===== src/rtl/midi_pkg.sv =====
// Shared types and constants for the MIDI preset controller: message record,
// FSM state encoding and the channel-override helper.
package midi_pkg;

   localparam logic [7:0] CC_MSG = 8'hB0;
   localparam logic [7:0] PC_MSG = 8'hC0;

   typedef struct packed {
      logic [7:0] status;
      logic [7:0] data1;
      logic [7:0] data2;
      logic [1:0] len;
   } midi_msg_t;

   typedef enum logic [2:0] {
      IDLE,
      LOAD,
      S_STAT,
      S_D1,
      S_D2
   } state_t;

   // Only channel-voice status bytes (0x80..0xEF) carry a channel nibble.
   function automatic logic [7:0] force_chan(input logic [7:0] status, input int fc);
      logic [7:0] res;
      res = status;
      if (fc != 0 && status >= 8'h80 && status <= 8'hEF) begin
         res = {status[7:4], 4'(fc - 1)};
      end
      return res;
   endfunction

endpackage


===== src/rtl/midi_preset_ctrl_if.sv =====
// Bundles the button, receiver and byte-serial transmitter signals of the
// preset controller; the controller takes the slave view.
interface midi_preset_ctrl_if #(
   parameter int NUM_BUTTONS = 4
);
   logic [NUM_BUTTONS-1:0] btn_press;
   logic                   learn;
   logic                   clear_all;
   logic                   rx_valid;
   logic [7:0]             rx_status;
   logic [7:0]             rx_data1;
   logic [7:0]             rx_data2;
   logic [1:0]             rx_len;
   logic                   tx_valid;
   logic [7:0]             tx_byte;
   logic                   tx_ready;
   logic [NUM_BUTTONS-1:0] learned;
   logic                   armed;
   logic                   busy;

   modport master (
      output btn_press, learn, clear_all, rx_valid, rx_status, rx_data1, rx_data2, rx_len, tx_ready,
      input  tx_valid, tx_byte, learned, armed, busy
   );

   modport slave (
      input  btn_press, learn, clear_all, rx_valid, rx_status, rx_data1, rx_data2, rx_len, tx_ready,
      output tx_valid, tx_byte, learned, armed, busy
   );
endinterface


===== src/rtl/rr_arbiter.sv =====
// Round-robin pick: first set request at or after ptr, wrapping around.
module rr_arbiter #(
   parameter int N     = 4,
   parameter int IDX_W = (N > 1) ? $clog2(N) : 1
) (
   input  logic [N-1:0]     pending,
   input  logic [IDX_W-1:0] ptr,
   output logic [IDX_W-1:0] grant,
   output logic             valid
);

   always_comb begin
      grant = '0;
      valid = 1'b0;
      for (int k = 0; k < N; k++) begin
         if (!valid && pending[(int'(ptr) + k) % N]) begin
            valid = 1'b1;
            grant = IDX_W'((int'(ptr) + k) % N);
         end
      end
   end

endmodule


===== src/rtl/midi_preset_ctrl.sv =====
// MIDI preset controller: per-button learned/default messages, round-robin
// playback queue, toggle mode, channel override, byte-level TX handshake.
//
// state  | meaning
// IDLE   | nothing in flight; waits for a pending press (playback mode only)
// LOAD   | grant a slot, latch its message
// S_STAT | offering status byte
// S_D1   | offering data1
// S_D2   | offering data2
module midi_preset_ctrl
   import midi_pkg::*;
#(
   parameter int                     NUM_BUTTONS   = 4,
   parameter logic [7:0]             BASE_CC       = 8'd46,
   parameter logic [NUM_BUTTONS-1:0] TOGGLE_MASK   = '0,
   parameter int                     FORCE_CHANNEL = 0
) (
   input  logic               clk,
   input  logic               rst,
   midi_preset_ctrl_if.slave  bus
);

   localparam int IDX_W = (NUM_BUTTONS > 1) ? $clog2(NUM_BUTTONS) : 1;

   state_t                 state_q, state_d;
   logic [NUM_BUTTONS-1:0] pending_q, pending_d;
   logic [IDX_W-1:0]       rr_ptr_q, rr_ptr_d;
   midi_msg_t              msg_q, msg_d;
   midi_msg_t              slot_q [NUM_BUTTONS];
   midi_msg_t              slot_d [NUM_BUTTONS];
   logic [NUM_BUTTONS-1:0] learned_q, learned_d;
   logic [NUM_BUTTONS-1:0] toggle_q, toggle_d;
   logic                   armed_q, armed_d;
   logic [IDX_W-1:0]       arm_idx_q, arm_idx_d;

   logic [IDX_W-1:0]       gnt_idx;
   logic                   gnt_valid;
   logic [IDX_W-1:0]       press_idx;
   midi_msg_t              sel_msg;
   logic                   hs;

   rr_arbiter #(.N(NUM_BUTTONS), .IDX_W(IDX_W)) u_arb (
      .pending (pending_q),
      .ptr     (rr_ptr_q),
      .grant   (gnt_idx),
      .valid   (gnt_valid)
   );

   always_comb begin
      press_idx = '0;
      for (int i = NUM_BUTTONS - 1; i >= 0; i--) begin
         if (bus.btn_press[i]) press_idx = IDX_W'(i);
      end
   end

   // Toggle-mode buttons zero data2 on every other grant, learned or not.
   always_comb begin
      sel_msg = slot_q[gnt_idx];
      if (!learned_q[gnt_idx]) begin
         sel_msg.status = CC_MSG;
         sel_msg.data1  = (BASE_CC + 8'(gnt_idx)) & 8'h7F;
         sel_msg.data2  = 8'h7F;
         sel_msg.len    = 2'd3;
      end
      if (TOGGLE_MASK[gnt_idx] && !toggle_q[gnt_idx]) sel_msg.data2 = 8'h00;
      sel_msg.status = force_chan(sel_msg.status, FORCE_CHANNEL);
   end

   always_comb begin
      bus.tx_valid = 1'b0;
      bus.tx_byte  = 8'h00;
      case (state_q)
         S_STAT: begin bus.tx_valid = 1'b1; bus.tx_byte = msg_q.status; end
         S_D1:   begin bus.tx_valid = 1'b1; bus.tx_byte = msg_q.data1;  end
         S_D2:   begin bus.tx_valid = 1'b1; bus.tx_byte = msg_q.data2;  end
         default: ;
      endcase
   end

   assign hs          = bus.tx_valid && bus.tx_ready;
   assign bus.learned = learned_q;
   assign bus.armed   = armed_q;
   assign bus.busy    = (state_q != IDLE) || (|pending_q);

   always_comb begin
      state_d   = state_q;
      pending_d = pending_q;
      rr_ptr_d  = rr_ptr_q;
      msg_d     = msg_q;
      slot_d    = slot_q;
      learned_d = learned_q;
      toggle_d  = toggle_q;
      armed_d   = armed_q;
      arm_idx_d = arm_idx_q;

      case (state_q)
         IDLE: if ((|pending_q) && !bus.learn) state_d = LOAD;
         LOAD: begin
            if (gnt_valid) begin
               pending_d[gnt_idx] = 1'b0;
               rr_ptr_d = (int'(gnt_idx) == NUM_BUTTONS - 1) ? '0 : gnt_idx + 1'b1;
               msg_d    = sel_msg;
               if (TOGGLE_MASK[gnt_idx]) toggle_d[gnt_idx] = ~toggle_q[gnt_idx];
               state_d  = S_STAT;
            end else begin
               state_d = IDLE;
            end
         end
         S_STAT: if (hs) state_d = (msg_q.len >= 2'd2) ? S_D1 : IDLE;
         S_D1:   if (hs) state_d = (msg_q.len == 2'd3) ? S_D2 : IDLE;
         S_D2:   if (hs) state_d = IDLE;
         default: state_d = IDLE;
      endcase

      // Applied after the grant so a press on the granted button queues it again.
      if (!bus.learn) pending_d = pending_d | bus.btn_press;

      if (bus.clear_all) begin
         learned_d = '0;
         toggle_d  = '1;
      end

      if (!bus.learn) begin
         armed_d = 1'b0;
      end else if (|bus.btn_press) begin
         armed_d   = 1'b1;
         arm_idx_d = press_idx;
      end else if (armed_q && bus.rx_valid && bus.rx_len != 2'd0) begin
         slot_d[arm_idx_q]    = '{status: bus.rx_status, data1: bus.rx_data1,
                                  data2: bus.rx_data2, len: bus.rx_len};
         learned_d[arm_idx_q] = 1'b1;
         armed_d              = 1'b0;
      end
   end

   always_ff @(posedge clk or negedge rst) begin
      if (!rst) begin
         state_q   <= IDLE;
         pending_q <= '0;
         rr_ptr_q  <= '0;
         msg_q     <= '0;
         learned_q <= '0;
         toggle_q  <= '1;
         armed_q   <= 1'b0;
         arm_idx_q <= '0;
         for (int i = 0; i < NUM_BUTTONS; i++) slot_q[i] <= '0;
      end else begin
         state_q   <= state_d;
         pending_q <= pending_d;
         rr_ptr_q  <= rr_ptr_d;
         msg_q     <= msg_d;
         learned_q <= learned_d;
         toggle_q  <= toggle_d;
         armed_q   <= armed_d;
         arm_idx_q <= arm_idx_d;
         slot_q    <= slot_d;
      end
   end

endmodule


===== src/flat_wrapper.sv =====
// flat-port wrapper written by rule: the top's interface ports become plain ports
module midi_preset_ctrl_flat import midi_pkg::*;
#(
   parameter int                     NUM_BUTTONS   = 4,
   parameter logic [7:0]             BASE_CC       = 8'd46,
   parameter logic [NUM_BUTTONS-1:0] TOGGLE_MASK   = '0,
   parameter int                     FORCE_CHANNEL = 0
)
  (clk, rst, bus_btn_press, bus_learn, bus_clear_all, bus_rx_valid, bus_rx_status, bus_rx_data1, bus_rx_data2, bus_rx_len, bus_tx_ready, bus_tx_valid, bus_tx_byte, bus_learned, bus_armed, bus_busy);
  midi_preset_ctrl_if #(.NUM_BUTTONS(NUM_BUTTONS)) bus_i ();
  input  logic clk;
  input  logic rst;
  input wire logic [$bits(bus_i.btn_press)-1:0] bus_btn_press;
  input wire logic [$bits(bus_i.learn)-1:0] bus_learn;
  input wire logic [$bits(bus_i.clear_all)-1:0] bus_clear_all;
  input wire logic [$bits(bus_i.rx_valid)-1:0] bus_rx_valid;
  input wire logic [$bits(bus_i.rx_status)-1:0] bus_rx_status;
  input wire logic [$bits(bus_i.rx_data1)-1:0] bus_rx_data1;
  input wire logic [$bits(bus_i.rx_data2)-1:0] bus_rx_data2;
  input wire logic [$bits(bus_i.rx_len)-1:0] bus_rx_len;
  input wire logic [$bits(bus_i.tx_ready)-1:0] bus_tx_ready;
  output wire logic [$bits(bus_i.tx_valid)-1:0] bus_tx_valid;
  output wire logic [$bits(bus_i.tx_byte)-1:0] bus_tx_byte;
  output wire logic [$bits(bus_i.learned)-1:0] bus_learned;
  output wire logic [$bits(bus_i.armed)-1:0] bus_armed;
  output wire logic [$bits(bus_i.busy)-1:0] bus_busy;
  assign bus_i.btn_press = bus_btn_press;
  assign bus_i.learn = bus_learn;
  assign bus_i.clear_all = bus_clear_all;
  assign bus_i.rx_valid = bus_rx_valid;
  assign bus_i.rx_status = bus_rx_status;
  assign bus_i.rx_data1 = bus_rx_data1;
  assign bus_i.rx_data2 = bus_rx_data2;
  assign bus_i.rx_len = bus_rx_len;
  assign bus_i.tx_ready = bus_tx_ready;
  assign bus_tx_valid = bus_i.tx_valid;
  assign bus_tx_byte = bus_i.tx_byte;
  assign bus_learned = bus_i.learned;
  assign bus_armed = bus_i.armed;
  assign bus_busy = bus_i.busy;
  midi_preset_ctrl #(.NUM_BUTTONS(NUM_BUTTONS), .BASE_CC(BASE_CC), .TOGGLE_MASK(TOGGLE_MASK), .FORCE_CHANNEL(FORCE_CHANNEL)) u_core (.clk(clk), .rst(rst), .bus(bus_i));
endmodule

===== config.mk =====
export PLATFORM = ihp-sg13g2
export DESIGN_NAME = midi_preset_ctrl_flat
export DESIGN_NICKNAME = d
export VERILOG_FILES = /design/src/rtl/midi_pkg.sv /design/src/rtl/midi_preset_ctrl_if.sv /design/src/rtl/rr_arbiter.sv /design/src/rtl/midi_preset_ctrl.sv /design/src/flat_wrapper.sv
export SDC_FILE = /design/constraint.sdc
export NUM_CORES = 1
export LEC_CHECK = 0
export ABC_CLOCK_PERIOD_IN_PS = 2850
export BUFFER_PORTS_ARGS = -buffer_cell sg13g2_buf_2
export CORE_UTILIZATION = 64
export DETAILED_ROUTE_END_ITERATION = 7
export PLACE_DENSITY = 0.88
export SYNTH_ARGS = -nofsm -noshare
export SYNTH_HDL_FRONTEND = slang
export SYNTH_SLANG_ARGS = --single-unit

===== constraint.sdc =====
create_clock -name clk -period 2.85 [get_ports clk]
set_input_delay 0.1425 -clock clk [delete_from_list [all_inputs] [get_ports clk]]
set_output_delay 0.1425 -clock clk [all_outputs]
set_load 0.02 [all_outputs]

==> results.toml, run 1 <==
[final_layout]
final_cells = 678
layout_commonest_cell = "dfrbpq_1"
finalNetCount = 702
fillCellCount = 592
layout_common_cells = "146 x dfrbpq_1, 110 x mux2_1, 65 x inv_1, 54 x buf_1, 52 x buf_2"
area_delta_synth_final_pct = 17.0
drive_gt1_share_pct = 15.2
antenna_cells = 0

[timing]
clock_skew_ps = 7.26
fin_crit_ps = 1960
setup-tns-final_ps = 0
fmax_mhz = 511
drv_fanout = 1
worstMarginPinSlew_ps = 714
slew_headroom_pct = 71.5
finalHoldViolCount = 0
rsz0062_at_grt = "no"
min_period_over_period_pct = 68.7
maxSlewViolCount = 0
finalSetupViolations = 0

[run_status]
violations = "max-fanout violations"
status = "finished, violations left"

[pwr]
clkPwrFrac_pct = 22.8
p_sw_mw = 1.42
p_seq_share_pct = 50.5
p_int_mw = 4.88
switching_share_pct = 22.5
p_leak_nw = 371
peakVddDrop_mv = 10.5
power.density_nw_per_um2 = 446
comb_power_share_pct = 26.7

[detailed_routing]
drc_errors = 0
dr_total_vias = 4764
vias_per_cell = 7.03
drt_iter0_markers = 393
drtPass1Iterations = 4
wl_um = 22400
antenna_left = 0
wl_per_cell_um = 33.1

[clocking]
clkSinkCount = 146
cts_buffers = 49
clock_path_buffers = 3
clk_pin_slew_worst_paths_ps = 40
htreeDepth = 5
clock_latency_ps = 430
root_buffer = "buf_4"
cts_tree = "done"
cts_setup_buffers = 0

[yosys]
synth_cells = 506
synth_area_um2 = 12100
ys_ff_latch = 146
synth_top_area_cell = "dfrbpq_1"
ys_seq_area_share_pct = 59.2
ys.warnings.count = 1
syn_avg_cell_area_um2 = 23.9
yosysTopAreaCellShare_pct = 59.2
synth.distinct_cells = 30
syn_nets = 542
synth_area_leaders = "dfrbpq_1 59%, mux2_1 17%, mux4_1 7.9%"

[floorplanning]
core_area_um2 = 18100
fp.dieH_um = 172
io_pins = 51
tapCellCount = 0
die_area_um2 = 29700
rows = 35
initial_core_util_pct = 66.8
die_w_um = 172

[critical_path]
timing.rr.end = "u_core.msg_q[9]"
worst_r2r_path_depth = 7
critical_path_class = "reg -> reg"
cp-start-kind = "flip-flop"
critPathMaxFanout = 8
timing.rr.start = "u_core.rr_ptr_q[1]"
worstPathArrival_ps = 2280
worst-r2r-setup-slack_ps = 890
crit_required_ps = 3170
end_kind = "flip-flop"

[global_route]
grt.total_usage_pct = 10.5
first_global_vias = 4957
grt_antenna_before_repair = 0
grt_max_degree = 17
grt_overflow = 0
grt_pass1_wl_um = 35400

[place]
port_buffers = 50
dp_cells = 580
place_congestion = 0.459
dp_hpwl_um = 14800

[run]
drv_cap = 0

[worst_hold_path]
hold_end = "u_core.bus.armed"
hold_path_depth = 5
hp-class = "in -> reg"
hold_start = "bus_rx_valid"
==> per-stage QoR <==
stage / total power, mW / utilization, % / hold WS [ps] / setup WS (ps) / area, um^2
finish: 6.30 / 78.1 / 88.1 / 891 / 14100
floorplan: 4.50 / - / 224 / 1440 / 12100
global placement: 4.77 / 69.8 / 285 / 1040 / 12600
CTS: 6.24 / 78.1 / 70.3 / 983 / 14100
detailed placement: 4.81 / 69.8 / 291 / 954 / 12600
global route: 6.49 / 78.1 / 75.2 / 823 / 14100
==> repair_timing <==
action | CTS | global route
hold endpoints to repair | 119 | 0
hold buffers | 35 | 0
resized for setup | 0 | 0
setup endpoints to repair | 0 | 0
==> worst max path at each step <==
stage	start	end	slack, ps	cells after the start
2_1_floorplan	u_core.rr_ptr_q[1]	u_core.msg_q[11]	1440	7
3_3_place_gp	u_core.rr_ptr_q[1]	u_core.msg_q[9]	1040	7
3_5_place_dp	bus_btn_press[0]	u_core.slot_q[39]	950	9
4_1_cts	u_core.rr_ptr_q[1]	u_core.msg_q[9]	980	7
5_1_grt	u_core.rr_ptr_q[1]	u_core.msg_q[9]	820	7
6_report	u_core.rr_ptr_q[1]	u_core.msg_q[9]	890	7
==> worst max-delay path, cell delays in order, from the launching register on <==
cell      delay [ps]
dfrbpq_1         250
mux2_1           190
o21ai_1          200
or2_1            300
buf_1            390
buf_1            210
mux4_1           170
a21o_1           120
==> logic make-up (layout without fill, tap and decap cells) <==
family / Yosys count / after routing / synth area share, %
flops: 146 / 146 / 59.2
xor+xnor: 1 / 1 / 0.120
mux: 135 / 135 / 24.4
compound gates: 68 / 68 / 5.94
buf+inv: 83 / 255 / 4.92
simple gates: 73 / 73 / 5.44
==> flip-flops by register name, summed over array words and instances, names as in the netlist <==
name / cells
u_core.bus.armed: 1
u_core.rr_ptr_q: 2
u_core.pending_q: 4
u_core.arm_idx_q: 2
u_core.msg_q: 26
u_core.slot_q: 104
u_core.state_q: 3
u_core.bus.learned: 4
==> final cells by class <==
type / instances / area, um^2 / area share [%]
clock buffer: 49 / 856 / 6.06
multi-input combinational: 277 / 4340 / 30.7
sequential: 146 / 7150 / 50.6
clock inverter: 14 / 76.2 / 0.539
timing repair buffer: 141 / 1440 / 10.2
inverter: 51 / 278 / 1.96
==> synthesized netlist by cell type <==
| master | n |
|---|---|
| and3_1 | 1 |
| or3_1 | 1 |
| buf_8 | 3 |
| and4_1 | 1 |
| buf_1 | 12 |
| mux2_1 | 110 |
| nand3b_1 | 3 |
| and2_1 | 11 |
| nand4_1 | 1 |
| nand2_2 | 1 |
| a21o_1 | 11 |
| dfrbpq_1 | 146 |
| nand2b_1 | 7 |
| a22oi_1 | 25 |
| xnor2_1 | 1 |
| mux4_1 | 25 |
| buf_2 | 16 |
| nand3_1 | 4 |
| buf_4 | 1 |
| nor3_2 | 1 |
| a221oi_1 | 3 |
| nor2_1 | 13 |
| inv_1 | 51 |
| nand2_1 | 12 |
| or4_1 | 1 |
| or2_1 | 6 |
| o21ai_1 | 25 |
| nor3_1 | 8 |
| a21oi_1 | 4 |
| nor2b_1 | 2 |
==> metal layers <==
| layer | wire [um] | GRT usage, % | up-vias |
|---|---|---|---|
| Metal1 | - | - | 2269 |
| Metal2 | 11700 | 27.8 | 2304 |
| Metal3 | 9360 | 15.1 | 191 |
| Metal4 | 1330 | 0.673 | 0 |
| Metal5 | 0 | 0 | - |
==> power groups by stage <==
stage                     Clock (mW)  Sequential, mW  Combinational [mW]
after floorplan                    0            3.17                1.33
after global placement             0            3.20                1.57
after detailed placement           0            3.21                1.60
after CTS                       1.42            3.18                1.64
after global routing            1.53            3.20                1.76
final                           1.44            3.18                1.68
Note: power is estimated with default switching activity, not from simulation.
==> inputs of run 2 (changes only) <==
Settings changed: ABC_CLOCK_PERIOD_IN_PS 2850 to 1600, CORE_UTILIZATION 64 to 53, PLACE_DENSITY 0.88 to 0.77.
Clock period 2.85 ns to 1.6 ns, I/O delays scaled along.
==> results.toml, run 2 (synthesized netlist as in run 1, its figures left out) <==
[timing]
fin_crit_ps = 1510
maxSlewViolCount = 0
drv_fanout = 1
clock_skew_ps = 4.79
finalHoldViolCount = 0
setup-tns-final_ps = 0
finalSetupViolations = 0
slew_headroom_pct = 88.7
fmax_mhz = 664
worstMarginPinSlew_ps = 283
min_period_over_period_pct = 94.1

[pwr]
power.density_nw_per_um2 = 873
p_leak_nw = 587
peakVddDrop_mv = 9.37

[clocking]
cts_buffers = 49
clkSinkCount = 146
root_buffer = "buf_8"
clk_pin_slew_worst_paths_ps = 30
cts_tree = "done"
clock_latency_ps = 370
htreeDepth = 5
clock_path_buffers = 3

[final_layout]
area_delta_synth_final_pct = 24.7
layout_common_cells = "146 x dfrbpq_1, 110 x mux2_1, 72 x buf_2, 65 x inv_1, 45 x buf_1"
finalNetCount = 721
antenna_cells = 0
drive_gt1_share_pct = 19.1
final_cells = 697
top_regs = "u_core.slot_q (104), u_core.msg_q (26)"
layout_commonest_cell = "dfrbpq_1"
top_register = "u_core.slot_q"
largest_reg_flops = 104
fillCellCount = 898

[run_status]
status = "finished, violations left"
violations = "max-fanout violations"

[place]
place_congestion = 0.458
dp_hpwl_um = 15300
port_buffers = 50
dp_cells = 593

[critical_path]
worstPathArrival_ps = 1750
end_kind = "flip-flop"
timing.critical_path.buf_inv = 2
critPathMaxStageDelay_ps = 280
critical_path_class = "reg -> reg"
worstPathCellList = "nand2b_1 -> a221oi_1 -> nor2_1 -> buf_1 -> mux4_1 -> inv_1 -> a22oi_1"
crit_required_ps = 1850
critPathSlowestCell = "mux4_1"
critPathMaxFanout = 5
cp-start-kind = "flip-flop"
crit_family = "simple AND/OR/NAND/NOR gates"

[floorplanning]
die_area_um2 = 34600
core_area_um2 = 22200
fp.dieH_um = 186
initial_core_util_pct = 54.4
tapCellCount = 0
rows = 39
io_pins = 51
die_w_um = 186

[detailed_routing]
metal2_length_um = 11700
wl_um = 22400
drt_iter0_markers = 261
drtPass1Iterations = 4
top_layer = "Metal5"
route.metal3.wl_um = 10100
antenna_left = 0
drc_errors = 0
vias_per_cell = 6.66
dr_total_vias = 4643
routed-wl-metal4_um = 499
wl_per_cell_um = 32.1

[global_route]
grt.total_usage_pct = 8.95
grt_antenna_before_repair = 0
grt_overflow = 0
first_global_vias = 5047
grt_pass1_wl_um = 35300
grt_max_degree = 17

[worst_hold_path]
hp-class = "in -> reg"

[run]
drv_cap = 0
==> run 2: cell count changes in the layout (fill, tap and decap cells not counted) <==
cell           before  now
buf_2              52   72
or2_1               6    5
dlygate4sd3_1      35   34
buf_8              16   39
buf_4              33    3
buf_16              0   16
buf_1              54   45
or2_2               0    1
==> run 2: worst min-delay path: stages <==
cell,delay [ps]
buf_2,60
inv_1,40
nor3_1,60
o21ai_1,80
and2_1,80
==> run 2: what timing repair did <==
item                                    in CTS  in global routing
endpoints found under the setup margin       0                 86
hold endpoints to repair                   118                  0
hold buffers                                34                  0
resized for setup                            0                  8
setup buffers                                0                  7
==> run 2: final cells by class <==
class / instances / area, um^2 / share of cell area [%]
Inverter: 51 / 278 / 1.84
Clock inverter: 14 / 76.2 / 0.506
Clock buffer: 49 / 1500 / 9.98
Multi-Input combinational cell: 277 / 4340 / 28.8
Timing Repair Buffer: 160 / 1720 / 11.4
Sequential cell: 146 / 7150 / 47.5
==> run 2: final timing paths <==
check,cells after the start,slack [ps],end,start
max in group asynchronous,5,610,u_core.slot_q[81],rst
worst min register to register,2,300,u_core.msg_q[8],u_core.msg_q[8]
worst max register to register,7,90,u_core.msg_q[6],u_core.pending_q[3]
worst min-delay path,5,80,u_core.bus.armed,bus_rx_valid
worst max-delay path,7,90,u_core.msg_q[6],u_core.pending_q[3]
min in group asynchronous,2,330,u_core.slot_q[1],rst
==> run 2: report_power, final <==
group          switching [mW]  internal [mW]
logic                    1.29           1.85
registers               0.194           5.50
clock network            1.34           2.99
total                    2.82           10.3
==> run 2: metrics by stage <==
step                total power [mW]  setup slack (ps)  cell area, um^2  utilization (%)  hold WS (ps)
finish                          13.2              94.3            15100             67.8          81.5
global route                    13.6             -17.7            15100             67.8          68.1
CTS                             13.1              21.2            15000             67.5          65.3
detailed placement              8.73              42.9            12900             57.8           258
global placement                8.66              96.9            12900             57.8           245
floorplan                       8.01               190            12100                -           161
==> run 2: metal layers <==
metal	vias up	GRT usage, %
Metal1	2303	-
Metal2	2231	22.1
Metal5	-	0
Metal3	105	14.5
Metal4	4	0
==> inputs of run 3 (changes only) <==
Settings changed: ABC_AREA from default to 1, CORE_UTILIZATION 53 to 54, PLACE_DENSITY 0.77 to 0.78.
==> results.toml, run 3 <==
[timing]
fin_crit_ps = 1660
finalHoldViolCount = 0
rsz0062_at_grt = "yes"
setup-tns-final_ps = -530
drv_fanout = 1
clock_skew_ps = 12.1
min_period_over_period_pct = 103
hold_ws_ps = 25.6
worstMarginPinSlew_ps = 302
slew_headroom_pct = 87.9
fmax_mhz = 604
finalSetupViolations = 24
maxSlewViolCount = 0
layout_setup_ws_ps = -55.1

[pwr]
power.density_nw_per_um2 = 873
p_seq_share_pct = 39.1
p_sw_mw = 3.85
p_leak_nw = 529
switching_share_pct = 27.5
total_power_mw = 14.0
comb_power_share_pct = 30.1
peakVddDrop_mv = 16.4
p_int_mw = 10.1
clkPwrFrac_pct = 30.8

[detailed_routing]
drt_iter0_markers = 611
dr_total_vias = 6529
antenna_left = 0
drtPass1Iterations = 5
wl_per_cell_um = 27.1
vias_per_cell = 6.43
wl_um = 27500
drc_errors = 0

[place]
place_congestion = 0.474
dp_cells = 897
dp_slack_ps = -105
port_buffers = 50
dpl-instance-area_um2 = 13400
dp_hpwl_um = 18200

[floorplanning]
tapCellCount = 0
io_pins = 51
die_area_um2 = 34800
rows = 39
core_area_um2 = 22300
fp.dieH_um = 187
die_w_um = 187
initial_core_util_pct = 55.7

[global_route]
grt_antenna_before_repair = 0
grt_pass1_wl_um = 41500
first_global_vias = 6384
grt.total_usage_pct = 10.3
grt_max_degree = 17
grt_overflow = 0

[yosys]
synth.distinct_cells = 26
yosysMostFrequentCell = "nand2_1"
synth_ff_type = "dfrbpq_1"
syn_avg_cell_area_um2 = 15.9
ys.warnings.count = 1
syn_nets = 819
synth_cells = 783
synthTopCellsByCount = "217 x nand2_1, 146 x dfrbpq_1, 127 x o21ai_1"
synth_area_leaders = "dfrbpq_1 58%, nand2_1 13%, o21ai_1 9.3%"
ys_ff_latch = 146
synth_top_area_cell = "dfrbpq_1"
ys_seq_area_share_pct = 57.6
synth_area_um2 = 12400
yosysTopAreaCellShare_pct = 57.6

[final_layout]
layout_common_cells = "200 x nand2_1, 144 x dfrbpq_1, 127 x o21ai_1, 95 x buf_1, 76 x inv_1"
design_area_um2 = 16000
layout_commonest_cell = "nand2_1"
finalNetCount = 1039
final_cells = 1015
area_delta_synth_final_pct = 29.0
fillCellCount = 954
largest_reg_flops = 104
antenna_cells = 0
utilization_pct = 71.9
top_regs = "u_core.slot_q (104), u_core.msg_q (26)"
top_register = "u_core.slot_q"
drive_gt1_share_pct = 19.0

[critical_path]
worstPathArrival_ps = 1900
critical_path_class = "reg -> reg"
crit_required_ps = 1850
critPathMaxFanout = 8
end_kind = "flip-flop"
cp-start-kind = "flip-flop"

[clocking]
cts_tree = "done"
htreeDepth = 5
clock_path_buffers = 3
clkSinkCount = 146
root_buffer = "buf_8"
clk_pin_slew_worst_paths_ps = 30
clock_latency_ps = 380
cts_buffers = 49

[run_status]
status = "finished, violations left"
violations = "max-fanout violations, negative setup slack"

[run]
drv_cap = 0

[worst_hold_path]
hp-class = "in -> reg"
-- run 3: what timing repair did --
item / 4_1_cts / 5_1_grt
setup endpoints to repair: 26 / 53
hold buffers: 32 / 0
setup buffers: 6 / 18
pin swaps: 4 / 23
endpoints found under the hold margin: 108 / 0
gates resized for setup: 14 / 46
-- run 3: area by class of cell --
type / count / area, um^2 / share of cell area [%]
Inverter: 65 / 370 / 2.31
Multi-Input combinational cell: 527 / 4600 / 28.7
Clock inverter: 14 / 76.2 / 0.475
Clock buffer: 49 / 1500 / 9.38
Sequential cell: 146 / 7160 / 44.6
Timing Repair Buffer: 214 / 2320 / 14.5
-- run 3: power by group through the flow --
stage	clock network [mW]	registers (mW)	logic [mW]
CTS	4.32	5.45	3.43
global placement	0	5.47	3.01
global route	4.50	5.49	4.53
floorplan	0	5.44	1.89
detailed placement	0	5.49	3.13
finish	4.31	5.47	4.21
-- run 3: path summary, 6_finish.rpt --
path,end,from,slack (ps),cells past startpoint
max,u_core.msg_q[11],u_core.rr_ptr_q[0],-60,17
min,u_core.slot_q[52],bus_rx_len[0],30,3
max reg2reg,u_core.msg_q[11],u_core.rr_ptr_q[0],-60,17
min reg2reg,u_core.slot_q[96],u_core.slot_q[96],290,2
max in group asynchronous,u_core.bus.learned[2],rst,1080,4
min in group asynchronous,u_core.slot_q[5],rst,130,2
-- run 3: cell families (layout without fill, tap and decap cells) --
logic type,count (synthesis),in the layout,synth area share (%)
and+or+nand+nor,329,329,20.8
DFF,146,146,57.6
buffers and inverters,110,342,6.30
xor gates and xnor gates,2,2,0.234
AOI/OAI and AO/OA,196,196,15.1
-- run 3: per-layer routing --
metal   up-vias  track usage [%]  routed length [um]
Metal5        -                0                  21
Metal4        4            0.322                2060
Metal2     3049             26.2               13900
Metal3      316             15.6               11600
Metal1     3160                -                   -
-- run 3: worst max-delay path, cell delays in order, from the launching register on --
cell      delay [ps]
dfrbpq_2         210
buf_8             90
inv_8             30
nand2_2           30
nand2_2           80
nand2_2           60
nand2_2           90
nor2_2           100
nor2_2            70
inv_2             30
nand2_2          100
buf_1            100
nand3_1           40
nand2_1           60
nor2_2            80
buf_1            110
nand3_1          170
nand3_1           90
